### src/rtl/apb_completer_pkg.sv
// Shared types and helpers for the APB completer.
//   state_t     - completer FSM encoding
//   RESP_OKAY   - pslverr value for a successful transfer
//   RESP_ERR    - pslverr value for a decode error
//   cnt_width() - width of the wait-state counter for a given wait count
package apb_completer_pkg;

    typedef enum logic [2:0] {
        StIdle,
        StWait,
        StMem,
        StCapt,
        StResp
    } state_t;

    localparam logic RESP_OKAY = 1'b0;
    localparam logic RESP_ERR  = 1'b1;

    // A zero-wait configuration still needs a 1-bit counter to keep the vector legal.
    function automatic int unsigned cnt_width(input int unsigned wait_cycles);
        return (wait_cycles == 0) ? 1 : $clog2(wait_cycles + 1);
    endfunction

endpackage

### src/rtl/apb_cmpl_decode.sv
// Combinational window decoder for an APB completer.
//   addr   - incoming word address
//   hit    - addr lies in [BASE_ADDR, BASE_ADDR + MEM_WORDS)
//   offset - addr - BASE_ADDR, truncated to ADDR_WIDTH (meaningful only on hit)
module apb_cmpl_decode #(
    parameter int unsigned              ADDR_WIDTH = 32,
    parameter logic [ADDR_WIDTH-1:0]    BASE_ADDR  = '0,
    parameter int unsigned              MEM_WORDS  = 256
) (
    input  logic [ADDR_WIDTH-1:0] addr,
    output logic                  hit,
    output logic [ADDR_WIDTH-1:0] offset
);

    // One extra bit so a window reaching the top of the address space still compares correctly.
    localparam logic [ADDR_WIDTH:0] Limit = (ADDR_WIDTH + 1)'(MEM_WORDS);

    always_comb begin
        offset = addr - BASE_ADDR;
        // Comparing the offset avoids overflow in BASE_ADDR + MEM_WORDS.
        hit    = (addr >= BASE_ADDR) && ({1'b0, offset} < Limit);
    end

endmodule

### src/rtl/apb_completer.sv
// APB completer terminating transfers onto a single-cycle synchronous memory port.
//   clk, rst_n                - clock and synchronous active-low reset
//   psel, penable, pwrite     - APB control
//   paddr, pwdata, pstrb      - APB word address, write data, byte strobes
//   prdata, pready, pslverr   - APB response (registered)
//   mem_wr, mem_rd, mem_be    - memory strobes and byte enables
//   mem_address, mem_data_in  - memory offset address and write data
//   mem_data_out              - memory read data, valid one cycle after mem_rd
module apb_completer
    import apb_completer_pkg::*;
#(
    parameter int unsigned           ADDR_WIDTH  = 32,
    parameter int unsigned           DATA_WIDTH  = 32,
    parameter int unsigned           STRB_SIZE   = DATA_WIDTH / 8,
    parameter logic [ADDR_WIDTH-1:0] BASE_ADDR   = '0,
    parameter int unsigned           MEM_WORDS   = 256,
    parameter int unsigned           WAIT_CYCLES = 0
) (
    input  logic                  clk,
    input  logic                  rst_n,
    input  logic                  psel,
    input  logic                  penable,
    input  logic                  pwrite,
    input  logic [ADDR_WIDTH-1:0] paddr,
    input  logic [DATA_WIDTH-1:0] pwdata,
    input  logic [STRB_SIZE-1:0]  pstrb,
    output logic [DATA_WIDTH-1:0] prdata,
    output logic                  pready,
    output logic                  pslverr,
    output logic                  mem_wr,
    output logic                  mem_rd,
    output logic [STRB_SIZE-1:0]  mem_be,
    output logic [ADDR_WIDTH-1:0] mem_address,
    output logic [DATA_WIDTH-1:0] mem_data_in,
    input  logic [DATA_WIDTH-1:0] mem_data_out
);

    localparam int unsigned CntW = cnt_width(WAIT_CYCLES);
    // The counter holds the number of WAIT cycles still to spend after the current one.
    localparam logic [CntW-1:0] CntLoad = (WAIT_CYCLES == 0) ? '0 : CntW'(WAIT_CYCLES - 1);

    state_t                state_q, state_d;
    logic [CntW-1:0]       cnt_q, cnt_d;
    logic                  write_q, write_d;
    logic                  err_q, err_d;
    logic [ADDR_WIDTH-1:0] offset_q, offset_d;
    logic [DATA_WIDTH-1:0] wdata_q, wdata_d;
    logic [STRB_SIZE-1:0]  strb_q, strb_d;
    logic [DATA_WIDTH-1:0] prdata_q, prdata_d;

    logic                  dec_hit;
    logic [ADDR_WIDTH-1:0] dec_offset;

    apb_cmpl_decode #(
        .ADDR_WIDTH (ADDR_WIDTH),
        .BASE_ADDR  (BASE_ADDR),
        .MEM_WORDS  (MEM_WORDS)
    ) u_decode (
        .addr   (paddr),
        .hit    (dec_hit),
        .offset (dec_offset)
    );

    always_comb begin
        state_d  = state_q;
        cnt_d    = cnt_q;
        write_d  = write_q;
        err_d    = err_q;
        offset_d = offset_q;
        wdata_d  = wdata_q;
        strb_d   = strb_q;
        prdata_d = prdata_q;

        unique case (state_q)
            StIdle: begin
                // penable without a preceding setup phase is ignored.
                if (psel && !penable) begin
                    write_d  = pwrite;
                    wdata_d  = pwdata;
                    strb_d   = pstrb;
                    offset_d = dec_offset;
                    prdata_d = '0;
                    if (!dec_hit) begin
                        err_d   = RESP_ERR;
                        state_d = StResp;
                    end else begin
                        err_d = RESP_OKAY;
                        if (WAIT_CYCLES == 0) begin
                            state_d = StMem;
                        end else begin
                            cnt_d   = CntLoad;
                            state_d = StWait;
                        end
                    end
                end
            end
            StWait: begin
                if (!psel) begin
                    state_d = StIdle;
                end else if (cnt_q == '0) begin
                    state_d = StMem;
                end else begin
                    cnt_d = cnt_q - CntW'(1);
                end
            end
            StMem: begin
                if (!psel) begin
                    state_d = StIdle;
                end else begin
                    state_d = write_q ? StResp : StCapt;
                end
            end
            StCapt: begin
                if (!psel) begin
                    state_d = StIdle;
                end else begin
                    prdata_d = mem_data_out;
                    state_d  = StResp;
                end
            end
            StResp: begin
                state_d = StIdle;
            end
            default: begin
                state_d = StIdle;
            end
        endcase
    end

    always_ff @(posedge clk) begin
        if (!rst_n) begin
            state_q  <= StIdle;
            cnt_q    <= '0;
            write_q  <= 1'b0;
            err_q    <= RESP_OKAY;
            offset_q <= '0;
            wdata_q  <= '0;
            strb_q   <= '0;
            prdata_q <= '0;
        end else begin
            state_q  <= state_d;
            cnt_q    <= cnt_d;
            write_q  <= write_d;
            err_q    <= err_d;
            offset_q <= offset_d;
            wdata_q  <= wdata_d;
            strb_q   <= strb_d;
            prdata_q <= prdata_d;
        end
    end

    // Outputs depend only on registered state and latched request fields.
    always_comb begin
        pready      = (state_q == StResp);
        pslverr     = (state_q == StResp) && (err_q == RESP_ERR);
        mem_wr      = (state_q == StMem) && write_q;
        mem_rd      = (state_q == StMem) && !write_q;
        mem_be      = '0;
        if (state_q == StMem) begin
            mem_be = write_q ? strb_q : '1;
        end
        mem_address = offset_q;
        mem_data_in = wdata_q;
        prdata      = prdata_q;
    end

endmodule
### config.mk
export PLATFORM = ihp-sg13g2
export DESIGN_NAME = apb_completer
export DESIGN_NICKNAME = d
export VERILOG_FILES = /design/src/rtl/apb_completer_pkg.sv /design/src/rtl/apb_cmpl_decode.sv /design/src/rtl/apb_completer.sv
export SDC_FILE = /design/constraint.sdc
export NUM_CORES = 1
export LEC_CHECK = 0
export BUFFER_PORTS_ARGS = -buffer_cell sg13g2_buf_4
export CORE_MARGIN = 22
export CORE_UTILIZATION = 40
export DETAILED_ROUTE_END_ITERATION = 8
export PLACE_DENSITY = 0.66
export REMOVE_ABC_BUFFERS = 1
export SYNTH_ARGS = -nofsm -noshare
export SYNTH_HDL_FRONTEND = slang
export SYNTH_SLANG_ARGS = --single-unit
### constraint.sdc
create_clock -name clk -period 2.62 [get_ports clk]
set_input_delay 0.393 -clock clk [delete_from_list [all_inputs] [get_ports clk]]
set_output_delay 0.393 -clock clk [all_outputs]
set_load 0.02 [all_outputs]
After elaboration in Yosys (flattened, before gate mapping)
Cells that the tools add are included.
{ "op_classes": {"magnitude_cmp": 1, "add_sub_neg": 1, "mux": 15, "reduce_logical": 12, "n_eq_ne": 7} }
{ "op_table": {"columns": ["cell", "count"], "rows": [
  ["$mux 32", 2],
  ["$pmux 32 s2", 1],
  ["$lt 32x9->1 const B", 1],
  ["$mux 3", 7],
  ["$pmux 3 s4", 1],
  ["$mux 4", 2],
  ["$eq 3x2->1 const B", 2],
  ["$reduce_and 2->1", 3],
  ["$logic_and 1x1->1", 4],
  ["$ne 2x2->1 const B", 2],
  ["$eq 3x1->1 const B", 1],
  ["$eq 3x3->1 const B", 1],
  ["$logic_not 3->1", 1],
  ["$ne 3x3->1 const B", 1],
  ["$reduce_and 3->1", 1],
  ["$logic_not 1->1", 2],
  ["$mux 1", 2],
  ["$reduce_bool 2->1", 1],
  ["$sub 1x1->1 const B", 1]
]} }
{ "word_totals": {"output_inout_bits": 104, "reg_bits": 106, "in_bits": 105} }

Logic depth before layout (Yosys ltp)
Gate-level depths: netlist of the first run.
{ "logic_depth": {"word_depth": 4, "ltp_mapped": 7, "depth_no_buf": 4} }

Hierarchy
From an unflattened synthesis of the first run, not the netlist that was laid out.
{ "unflattened": {"hier_cells": 550, "area_unflattened_um2": 9442.1} }
{ "by_module_without_submodules": {"columns": ["module", "cells_per_inst", "n_inst", "area_each_um2"], "rows": [
  ["apb_completer", 509, 1, 9075.6],
  ["apb_cmpl_decode", 41, 1, 366.5]
]} }

Least setup slack after synthesis of the first run
No wires, ideal clock.
{ "synth_timing": {"path_kind": "reg2out", "startpoint": "reg state_q[2]", "endpoint": "out pslverr", "path_stages_with_launch": 4, "required_ns": 2.227, "arrival_time_ns": 0.731, "slack_ns": 1.496, "cell_sequence": "dfrbpq_1 -> inv_1 -> nor3_1 -> and2_1"} }
{ "synth_between": {"elab_chain_cells": 2} }
{ "synth_rtl": {"columns": ["element", "line_no", "source"], "rows": [
  ["start, declared", "apb_completer.sv:42", "state_t state_q, state_d;"],
  ["start signal, assigned", "apb_completer.sv:132", "state_q <= StIdle;"],
  ["start signal, assigned", "apb_completer.sv:141", "state_q <= state_d;"],
  ["$eq 3x3->1", null, null],
  ["net pready", "apb_completer.sv:28", "output logic pready,"],
  ["$logic_and 1x1->1", "apb_completer.sv:155", "pslverr = (state_q == StResp) && (err_q == RESP_ERR);"],
  ["end, declared", "apb_completer.sv:29", "output logic pslverr,"]
]} }
The timed path passes the listed nets, and every way through them passes these cells.

Final worst setup path of the first run
{ "layout_timing": {"startpoint": "reg state_q[0]", "endpoint": "out mem_be[3]"} }
{ "layout_between": {"elab_chain_cells": 2} }
{ "layout_rtl": {"columns": ["element", "line_no", "source"], "rows": [
  ["$eq 3x2->1", "apb_completer.sv:159", "if (state_q == StMem) begin"],
  ["$mux 4", "apb_completer.sv:159", null],
  ["end, declared", "apb_completer.sv:32", "output logic [STRB_SIZE-1:0] mem_be,"]
]} }
No other way between the ends.

==> impl_metrics.csv, run 1 <==
group,metric,value,unit
run_status,status,"finished, violations left",
run_status,violations,"fanout limit",
global_routing,grt_pass1_wl,34300,um
global_routing,grt_pass1_vias,4820,
finish,fillers,1096,
timing,setup_tns,0,ns
yosys,syn_area_per_cell,17.2,um2
yosys,synth_top_cell_by_area,"dfrbpq_1",
yosys,synth_cell_types,23,
yosys,synthCells,500,
placement,place_hpwl,19300,um
run,cap_violations,0,
timing,finalCritPeriodShare,54.2,%
cts,cts_tree,"done",
timing,rsz0062_at_grt,"no",
routing,totalWireLength,22500,um
routing,vias_per_cell,5.02,
placement,dp_cells,828,
routing,wl_per_cell,26.4,um
finish,layout_commonest_cell,"buf_4",
worst_setup_path,critical_path.startpoint_type,"flip-flop",
pwr,p_total,3910,uW
timing,slew_viol_final,0,
yosys,synth.top_cell.area_share,59.8,%
die,tap_cells,0,
global_routing,grt.total_usage,8.40,%
cts,cts_setup_buffers,0,
finish,regArea,0.00514,mm2
finish,syn_to_final_growth,52.3,%
timing,final-setup-viol-count,0,
worst_setup_path,end_kind,"primary output",
routing,first_pass_iters,4,
die,rows,38,
worst_setup_path,cp.required,2.23,ns
die,dieArea,0.0363,mm2
finish,layout.nets,952,
worst_setup_path,cp_max_fo,7,
yosys,synth_area_leaders,"dfrbpq_1 60%, nand2_1 12%, a21oi_1 11%, nand3_1 6.8%, buf_8 2.5%",
cts,cts_buffer_depth,2,
timing,worstMarginPinSlew,0.298,ns
timing,relSlewSlack,88.1,%
placement,placed_area,0.0123,mm2
timing,fin_skew,0.00364,ns
cts,cts_made_buffers,17,
die,core_area,0.0210,mm2
cts,clk_pin_slew_worst_paths,0.03,ns
cts,cts.sinks,105,
routing,ant_nets,0,
cts,htreeDepth,4,
cts,cts_hold_buf,0,
yosys,synth_seq_area_share,59.8,%
finish,diodes,0,
die,fp.dieW,191,um
die,die_h,191,um
cts,cts.repair.resized,0,
die,io_pins,209,
pwr,peakVddDrop,0.00547,V
yosys,yosysWarnings,1,
yosys,syn_area,0.00860,mm2
finish,final_cell_mix,"208 x buf_4, 141 x nand2_1, 105 x a21oi_1, 105 x dfrbpq_1, 105 x tiehi",
finish,drive_gt1_share,26.8,%
global_routing,overflow,0,
routing,drtIter0Drc,165,
timing,fin_crit,1.42,ns
global_routing,grt_max_degree,17,
worst_setup_path,crit_type,"flip-flop to primary output",
placement,gp_congestion,0.588,
pwr,power.leakage,0.593,uW
timing,hold_viol,0,
finish,finalCoreUtilization,62.3,%
timing,fmax,704,MHz
hold_path,hp-class,"input pin to flip-flop",
routing,dr_total_vias,4273,
finish,multiInputGateArea,0.00292,mm2
timing,drv_fanout,1,
pwr,power.density,299,mW/mm2
global_routing,grt_antenna_before_repair,0,
finish,final_area,0.0131,mm2
yosys,synth-seq-cells,105,
cts,cts_root_buffer,"buf_8",
finish,fin_cells,852,
placement,port_buffers,208,
die,initial_core_util,40.9,%
cts,clock_latency,0.29,ns
worst_setup_path,cp_data_arrival_time,1.03,ns
routing,drcViolationCount,0,
[cell families after synthesis]
| logic type | count (synthesis) | synth area share [%] |
|---|---|---|
| other | 1 | 0.0844 |
| AOI/OAI and AO/OA | 107 | 11.3 |
| muxes | 1 | 0.211 |
| DFF | 105 | 59.8 |
| and+or+nand+nor | 236 | 22.4 |
| buffers and inverters | 50 | 6.18 |
[worst max-delay path: stages (launching register included)]
cell	delay (ns)
dfrbpq_1	0.23
nor2_1	0.10
nand2_1	0.15
a21oi_1	0.12
buf_4	0.13
[cell type report]
class	count	share of cell area [%]
sequential	105	39.3
timing repair buffer	267	26.3
clock buffer	17	5.72
multi-input combinational	344	22.3
inverter	7	0.291
clock inverter	7	0.291
tie	105	5.82
[flip-flops by register name, indices dropped and copies added, names as in the netlist]
signal / flops
err_q: 1
strb_q: 4
write_q: 1
prdata: 32
mem_address: 32
state_q: 3
mem_data_in: 32
[path summary, 6_finish.rpt]
check,from,to,slack (ns),cells past startpoint
max,state_q[0],mem_be[3],1.20,4
min,rst_n,err_q,0.26,3
min reg2reg,mem_address[27],mem_address[27],0.30,2
max reg2reg,state_q[1],prdata[1],1.23,6
[where the power goes]
part	total (uW)	switching [uW]	internal, uW
Combinational	290	146	144
Sequential	2250	17.9	2230
Clock	1370	452	921
[per-layer routing]
metal / vias up / track usage [%] / wire length (um)
Metal3: 46 / 14.2 / 10700
Metal2: 1860 / 20.0 / 11500
Metal5: - / 0 / 0
Metal1: 2367 / - / -
Metal4: 0 / 0 / 258
[stage by stage]
stage	setup slack [ns]	hold slack (ns)
CTS	1.19	0.250
global route	1.07	0.249
global placement	1.06	0.289
finish	1.20	0.263
floorplan	0.990	0.278
detailed placement	1.02	0.293
[synth_stat cells (all sizes together)]
cell type	n
nand2	142
tiehi	1
nor4	8
nor2	5
nand4	2
and2	3
and3	3
nor2b	2
and4	1
o21ai	1
dfrbpq	105
a21oi	105
mux2	1
inv	7
nor3	6
a22oi	1
nand3	64
buf	43
Power figures use the tool's default switching activity.
==> run 2: changes to the inputs <==
PLACE_DENSITY = 0.69   (was 0.66)
clock period = 1.2 ns   (was 2.62 ns; I/O delays follow)
==> run 2 against run 1 <==
The run still ends with fanout limit unresolved. Critical path depth increased by 2. Clock skew increased by 0.00089 ns. Combinational power increased by 140%. Global-route usage increased by 0.24 points. Die area unchanged. Sequential share of layout area decreased by 1.1 points. Core utilization increased by 1.9 points. Hold slack got worse by 0.21 ns. Routed wire length increased by 5.8%. Cell count increased by 2.8%. Via count increased by 4.9%.
==> impl_metrics.csv, run 2 (same netlist as run 1, synthesis figures left out) <==
group,metric,value,unit
finish,drive_gt1_share,29.5,%
worst_setup_path,end_kind,"flip-flop",
routing,totalWireLength,23800,um
cts,clk_pin_slew_worst_paths,0.03,ns
pwr,power_switching_share,15.9,%
timing,worstMarginPinSlew,0.259,ns
pwr,power.density,638,mW/mm2
pwr,power.share.sequential,57.0,%
cts,cts.sinks,105,
pwr,pwr-share-clk,35.0,%
die,die_h,191,um
worst_setup_path,cp_data_arrival_time,1.31,ns
timing,fmax,876,MHz
pwr,peakVddDrop,0.00825,V
placement,place_hpwl,20000,um
worst_setup_path,cpMostUsedCell,"buf_1",
timing,relSlewSlack,89.7,%
global_routing,grt.total_usage,8.63,%
cts,cts_root_buffer,"buf_8",
die,core_area,0.0210,mm2
routing,ant_nets,0,
worst_setup_path,cpPeakStageDelay,0.23,ns
cts,htreeDepth,4,
placement,gp_congestion,0.599,
global_routing,overflow,0,
global_routing,grt_antenna_before_repair,0,
pwr,p_switching,1370,uW
global_routing,grt_pass1_wl,34900,um
timing,setup_tns,0,ns
die,io_pins,209,
worst_setup_path,rrSetupSlack,0.06,ns
finish,layout.nets,976,
worst_setup_path,cp_slowest_cell,"dfrbpq_1",
worst_setup_path,rr_startpoint,"state_q[0]",
worst_setup_path,cp.required,1.37,ns
finish,fin_cells,876,
timing,drv_fanout,1,
finish,final_cell_mix,"210 x buf_4, 140 x nand2_1, 105 x a21oi_1, 105 x dfrbpq_1, 105 x tiehi",
worst_setup_path,r2r-end,"prdata[16]",
routing,wl_per_cell,27.1,um
worst_setup_path,worstPathCellList,"buf_2 > nand4_1 > buf_1 > buf_1 > nand3_1 > a21oi_1",
placement,port_buffers,208,
worst_setup_path,crit_path_end,"prdata[16]",
die,initial_core_util,40.9,%
worst_setup_path,cp_max_fo,8,
timing,fin_skew,0.00453,ns
pwr,p_comb_share,8.0,%
die,tap_cells,0,
finish,diodes,0,
global_routing,grt_pass1_vias,4867,
pwr,p_int,7230,uW
cts,cts_made_buffers,17,
routing,drtIter0Drc,202,
routing,dr_total_vias,4483,
cts,clock_latency,0.29,ns
timing,slew_viol_final,0,
die,rows,38,
die,dieArea,0.0363,mm2
finish,fillers,1036,
finish,finalCoreUtilization,64.2,%
pwr,power.leakage,0.584,uW
timing,final-setup-viol-count,0,
timing,hold_viol,0,
finish,layout_commonest_cell,"buf_4",
routing,first_pass_iters,4,
worst_setup_path,r2r_cells,6,
worst_setup_path,crit_type,"flip-flop to flip-flop",
routing,vias_per_cell,5.12,
timing,holdWs,0.0526,ns
worst_setup_path,critical_path.startpoint_type,"flip-flop",
cts,cts_tree,"done",
finish,multiInputGateArea,0.00293,mm2
run_status,violations,"fanout limit",
finish,regArea,0.00514,mm2
worst_setup_path,critPathLaunch,"state_q[0]",
routing,drcViolationCount,0,
finish,syn_to_final_growth,56.9,%
timing,finalCritPeriodShare,95.2,%
timing,fin_crit,1.14,ns
die,fp.dieW,191,um
hold_path,hp-start,"pwdata[14]",
global_routing,grt_max_degree,17,
placement,dp_cells,845,
run,cap_violations,0,
hold_path,hp-class,"input pin to flip-flop",
pwr,p_total,8600,uW
cts,cts_buffer_depth,2,
run_status,status,"finished, violations left",
[run 2: worst min path at each step]
stage | end | slack (ns) | cells past startpoint
2_1_floorplan | err_q | 0.27 | 2
3_3_place_gp | strb_q[3] | 0.29 | 2
3_5_place_dp | mem_address[16] | 0.29 | 2
4_1_cts | strb_q[0] | 0.03 | 3
5_1_grt | mem_data_in[15] | 0.03 | 3
6_report | mem_data_in[14] | 0.05 | 3
[run 2: metrics by stage]
step | setup slack [ns] | area (um2)
floorplan | -0.299 | 8860
global placement | 0.0804 | 12600
detailed placement | -0.0738 | 12600
CTS | 0.00494 | 13400
global route | -0.0234 | 13500
finish | 0.0580 | 13500
[run 2: repair_timing]
item                                    CTS  global route
hold buffers                              0             0
gates cloned                              0             0
endpoints found under the setup margin    6            28
setup buffers                             0             7
endpoints found under the hold margin     0             0
pin swaps                                 0             2
gates resized for setup                   3             9
[run 2: area by class of cell]
cell class	count	share of cell area, %
Clock inverter	7	0.282
Timing Repair Buffer	291	28.4
Multi-Input combinational cell	344	21.7
Clock buffer	17	5.55
Sequential cell	105	38.1
Inverter	7	0.282
Tie cell	105	5.65
[run 2: routing by layer]
| metal | global-route usage [%] | wire length, um |
|---|---|---|
| Metal2 | 20.5 | 12200 |
| Metal4 | 0 | 346 |
| Metal3 | 14.7 | 11100 |
| Metal5 | 0 | 74 |
[run 2: power by group through the flow]
| stage | registers (uW) | clock network (uW) | logic (uW) |
|---|---|---|---|
| 2_1_floorplan | 4990 | 0 | 175 |
| 5_1_grt | 4910 | 3190 | 749 |
| 4_1_cts | 4910 | 3070 | 685 |
| 3_3_place_gp | 4950 | 0 | 669 |
| 3_5_place_dp | 4950 | 0 | 681 |
| 6_report | 4910 | 3010 | 689 |
[run 2: critical path, delay by kind of cell (launching register included)]
kind            cells  cell delay, ns
buf+inv             3            0.48
simple gates        2            0.24
flops               1            0.23
compound gates      1            0.07
==> run 3: changes to the inputs <==
CORE_UTILIZATION = 46   (was 40)
CTS_BUF_LIST = sg13g2_buf_8   (was default)
PLACE_DENSITY = 0.78   (was 0.69)
==> run 3 against run 2 <==
The run still ends with fanout limit unresolved. Cell count rose by 0.23%. Flip-flop and latch count did not move. Fmax fell by 0.69%. Critical path type is now flip-flop to primary output. Routed wire length fell by 4.8%. Worst setup slack got worse by 0.0079 ns.
==> impl_metrics.csv, run 3 (same netlist as run 1, synthesis figures left out) <==
group,metric,value,unit
run_status,status,"finished, violations left",
run_status,violations,"fanout limit",
worst_setup_path,end_kind,"primary output",
cts,cts_tree,"done",
worst_setup_path,cp_max_fo,6,
finish,syn_to_final_growth,51.6,%
hold_path,hold_depth,3,
cts,cts_made_buffers,17,
routing,wl_metal2,11700,um
worst_setup_path,rr_startpoint,"state_q[2]",
timing,worstMarginPinSlew,0.279,ns
timing,slew_viol_final,0,
routing,totalWireLength,22600,um
die,rows,35,
finish,layout_commonest_cell,"buf_4",
placement,place_hpwl,19500,um
placement,pre_cts_ws,-0.0548,ns
pwr,p_total,7470,uW
worst_setup_path,r2r_cells,6,
global_routing,grt_pass1_vias,4854,
finish,final_area,0.0130,mm2
global_routing,grt.total_usage,9.28,%
timing,relSlewSlack,88.9,%
die,tap_cells,0,
routing,drcViolationCount,0,
pwr,power.density,573,mW/mm2
routing,wl_per_cell,25.8,um
routing,route.metal3.wl,10500,um
worst_setup_path,critPathLaunch,"state_q[1]",
worst_setup_path,worst-path-stages,4,
hold_path,hp-class,"input pin to flip-flop",
worst_setup_path,cpPeakStageDelay,0.19,ns
timing,hold_viol,0,
cts,cts.sinks,105,
global_routing,grt_pass1_wl,34200,um
worst_setup_path,crit_type,"flip-flop to primary output",
pwr,power.leakage,0.415,uW
timing,fin_skew,0.00336,ns
routing,dr_wl_metal4,356,um
die,fp.dieW,181,um
routing,top_layer,"Metal4",
routing,dr_total_vias,4504,
run,cap_violations,0,
placement,gp_congestion,0.616,
die,io_pins,209,
worst_setup_path,cp_slowest_cell,"dfrbpq_1",
timing,final-setup-viol-count,0,
finish,layout.nets,978,
cts,cts_buffer_depth,2,
worst_setup_path,cp_top_family,"simple AND/OR/NAND/NOR gates",
routing,first_pass_iters,4,
global_routing,grt_antenna_before_repair,0,
worst_setup_path,worstPathCellList,"buf_1 > nor3_1 > and2_1 > buf_4",
cts,clk_pin_slew_worst_paths,0.03,ns
die,dieArea,0.0327,mm2
worst_setup_path,cp_data_arrival_time,0.97,ns
worst_setup_path,cp.required,1.02,ns
finish,final_cell_mix,"213 x buf_4, 140 x nand2_1, 105 x a21oi_1, 105 x dfrbpq_1, 105 x tiehi",
global_routing,overflow,0,
cts,htreeDepth,4,
routing,vias_per_cell,5.13,
worst_setup_path,worst-path-buf-inv,2,
timing,fmax,870,MHz
placement,placed_area,0.0126,mm2
die,die_h,181,um
timing,rsz0062_at_grt,"yes",
placement,port_buffers,208,
finish,drive_gt1_share,28.4,%
timing,fin_crit,1.15,ns
die,initial_core_util,47.7,%
cts,cts_hold_buf,0,
pwr,peakVddDrop,0.00883,V
hold_path,hp-start,"pwdata[17]",
cts,cts_root_buffer,"buf_8",
timing,drv_fanout,1,
routing,drtIter0Drc,186,
timing,finalCritPeriodShare,95.8,%
die,core_area,0.0180,mm2
global_routing,grt_max_degree,17,
cts,clock_latency,0.23,ns
finish,diodes,0,
timing,worst_slack,0.0500,ns
routing,ant_nets,0,
worst_setup_path,critical_path.startpoint_type,"flip-flop",
[run 3: what timing repair did]
action,CTS,global route
setup buffers,2,1
pin swaps,1,2
gates resized for setup,1,4
setup endpoints to repair,11,35
[run 3: path summary, 6_finish.rpt]
| path | endpoint | slack, ns |
|---|---|---|
| max | pslverr | 0.05 |
| min | mem_data_in[17] | 0.12 |
| max reg2reg | mem_data_in[25] | 0.08 |
| min reg2reg | strb_q[2] | 0.30 |
[run 3: layer usage]
| layer | global-route usage [%] | vias up |
|---|---|---|
| Metal2 | 22.5 | 2011 |
| Metal4 | 0.0546 | 0 |
| Metal5 | 0 | - |
| Metal3 | 15.4 | 75 |
| Metal1 | - | 2418 |
[run 3: where the power goes]
group / internal [uW] / total, uW / switching [uW]
sequential: 4860 / 4900 / 40.4
combinational: 340 / 668 / 328
clock: 1050 / 1900 / 845
[run 3: worst register-to-register path: cells and delay by family, from the launching register on]
family	cells	stage delay, ns
AND/OR/NAND/NOR	3	0.42
flip-flops	1	0.21
buffers and inverters	2	0.30
AO/OA/AOI/OAI	1	0.07
[run 3: layout make-up]
class | instances | area, um2
tie cells | 105 | 762
inverters | 7 | 38.1
flip-flops and latches | 105 | 5140
clock buffers | 17 | 401
multi-input cells | 344 | 2920
repair buffers | 293 | 3730
fillers | 816 | 5000
clock inverters | 7 | 38.1
[run 3: through the flow]
| step | setup TNS, ns | utilization (%) | hold WS [ns] | instances |
|---|---|---|---|---|
| floorplan | -29.76 | - | 0.267 | 561 |
| detailed placement | -0.372 | 69.6 | 0.288 | 851 |
| global placement | 0 | 69.5 | 0.286 | 848 |
| CTS | 0 | 72.2 | 0.105 | 877 |
| finish | 0 | 72.3 | 0.115 | 878 |
| global route | -0.0112 | 72.3 | 0.0974 | 878 |
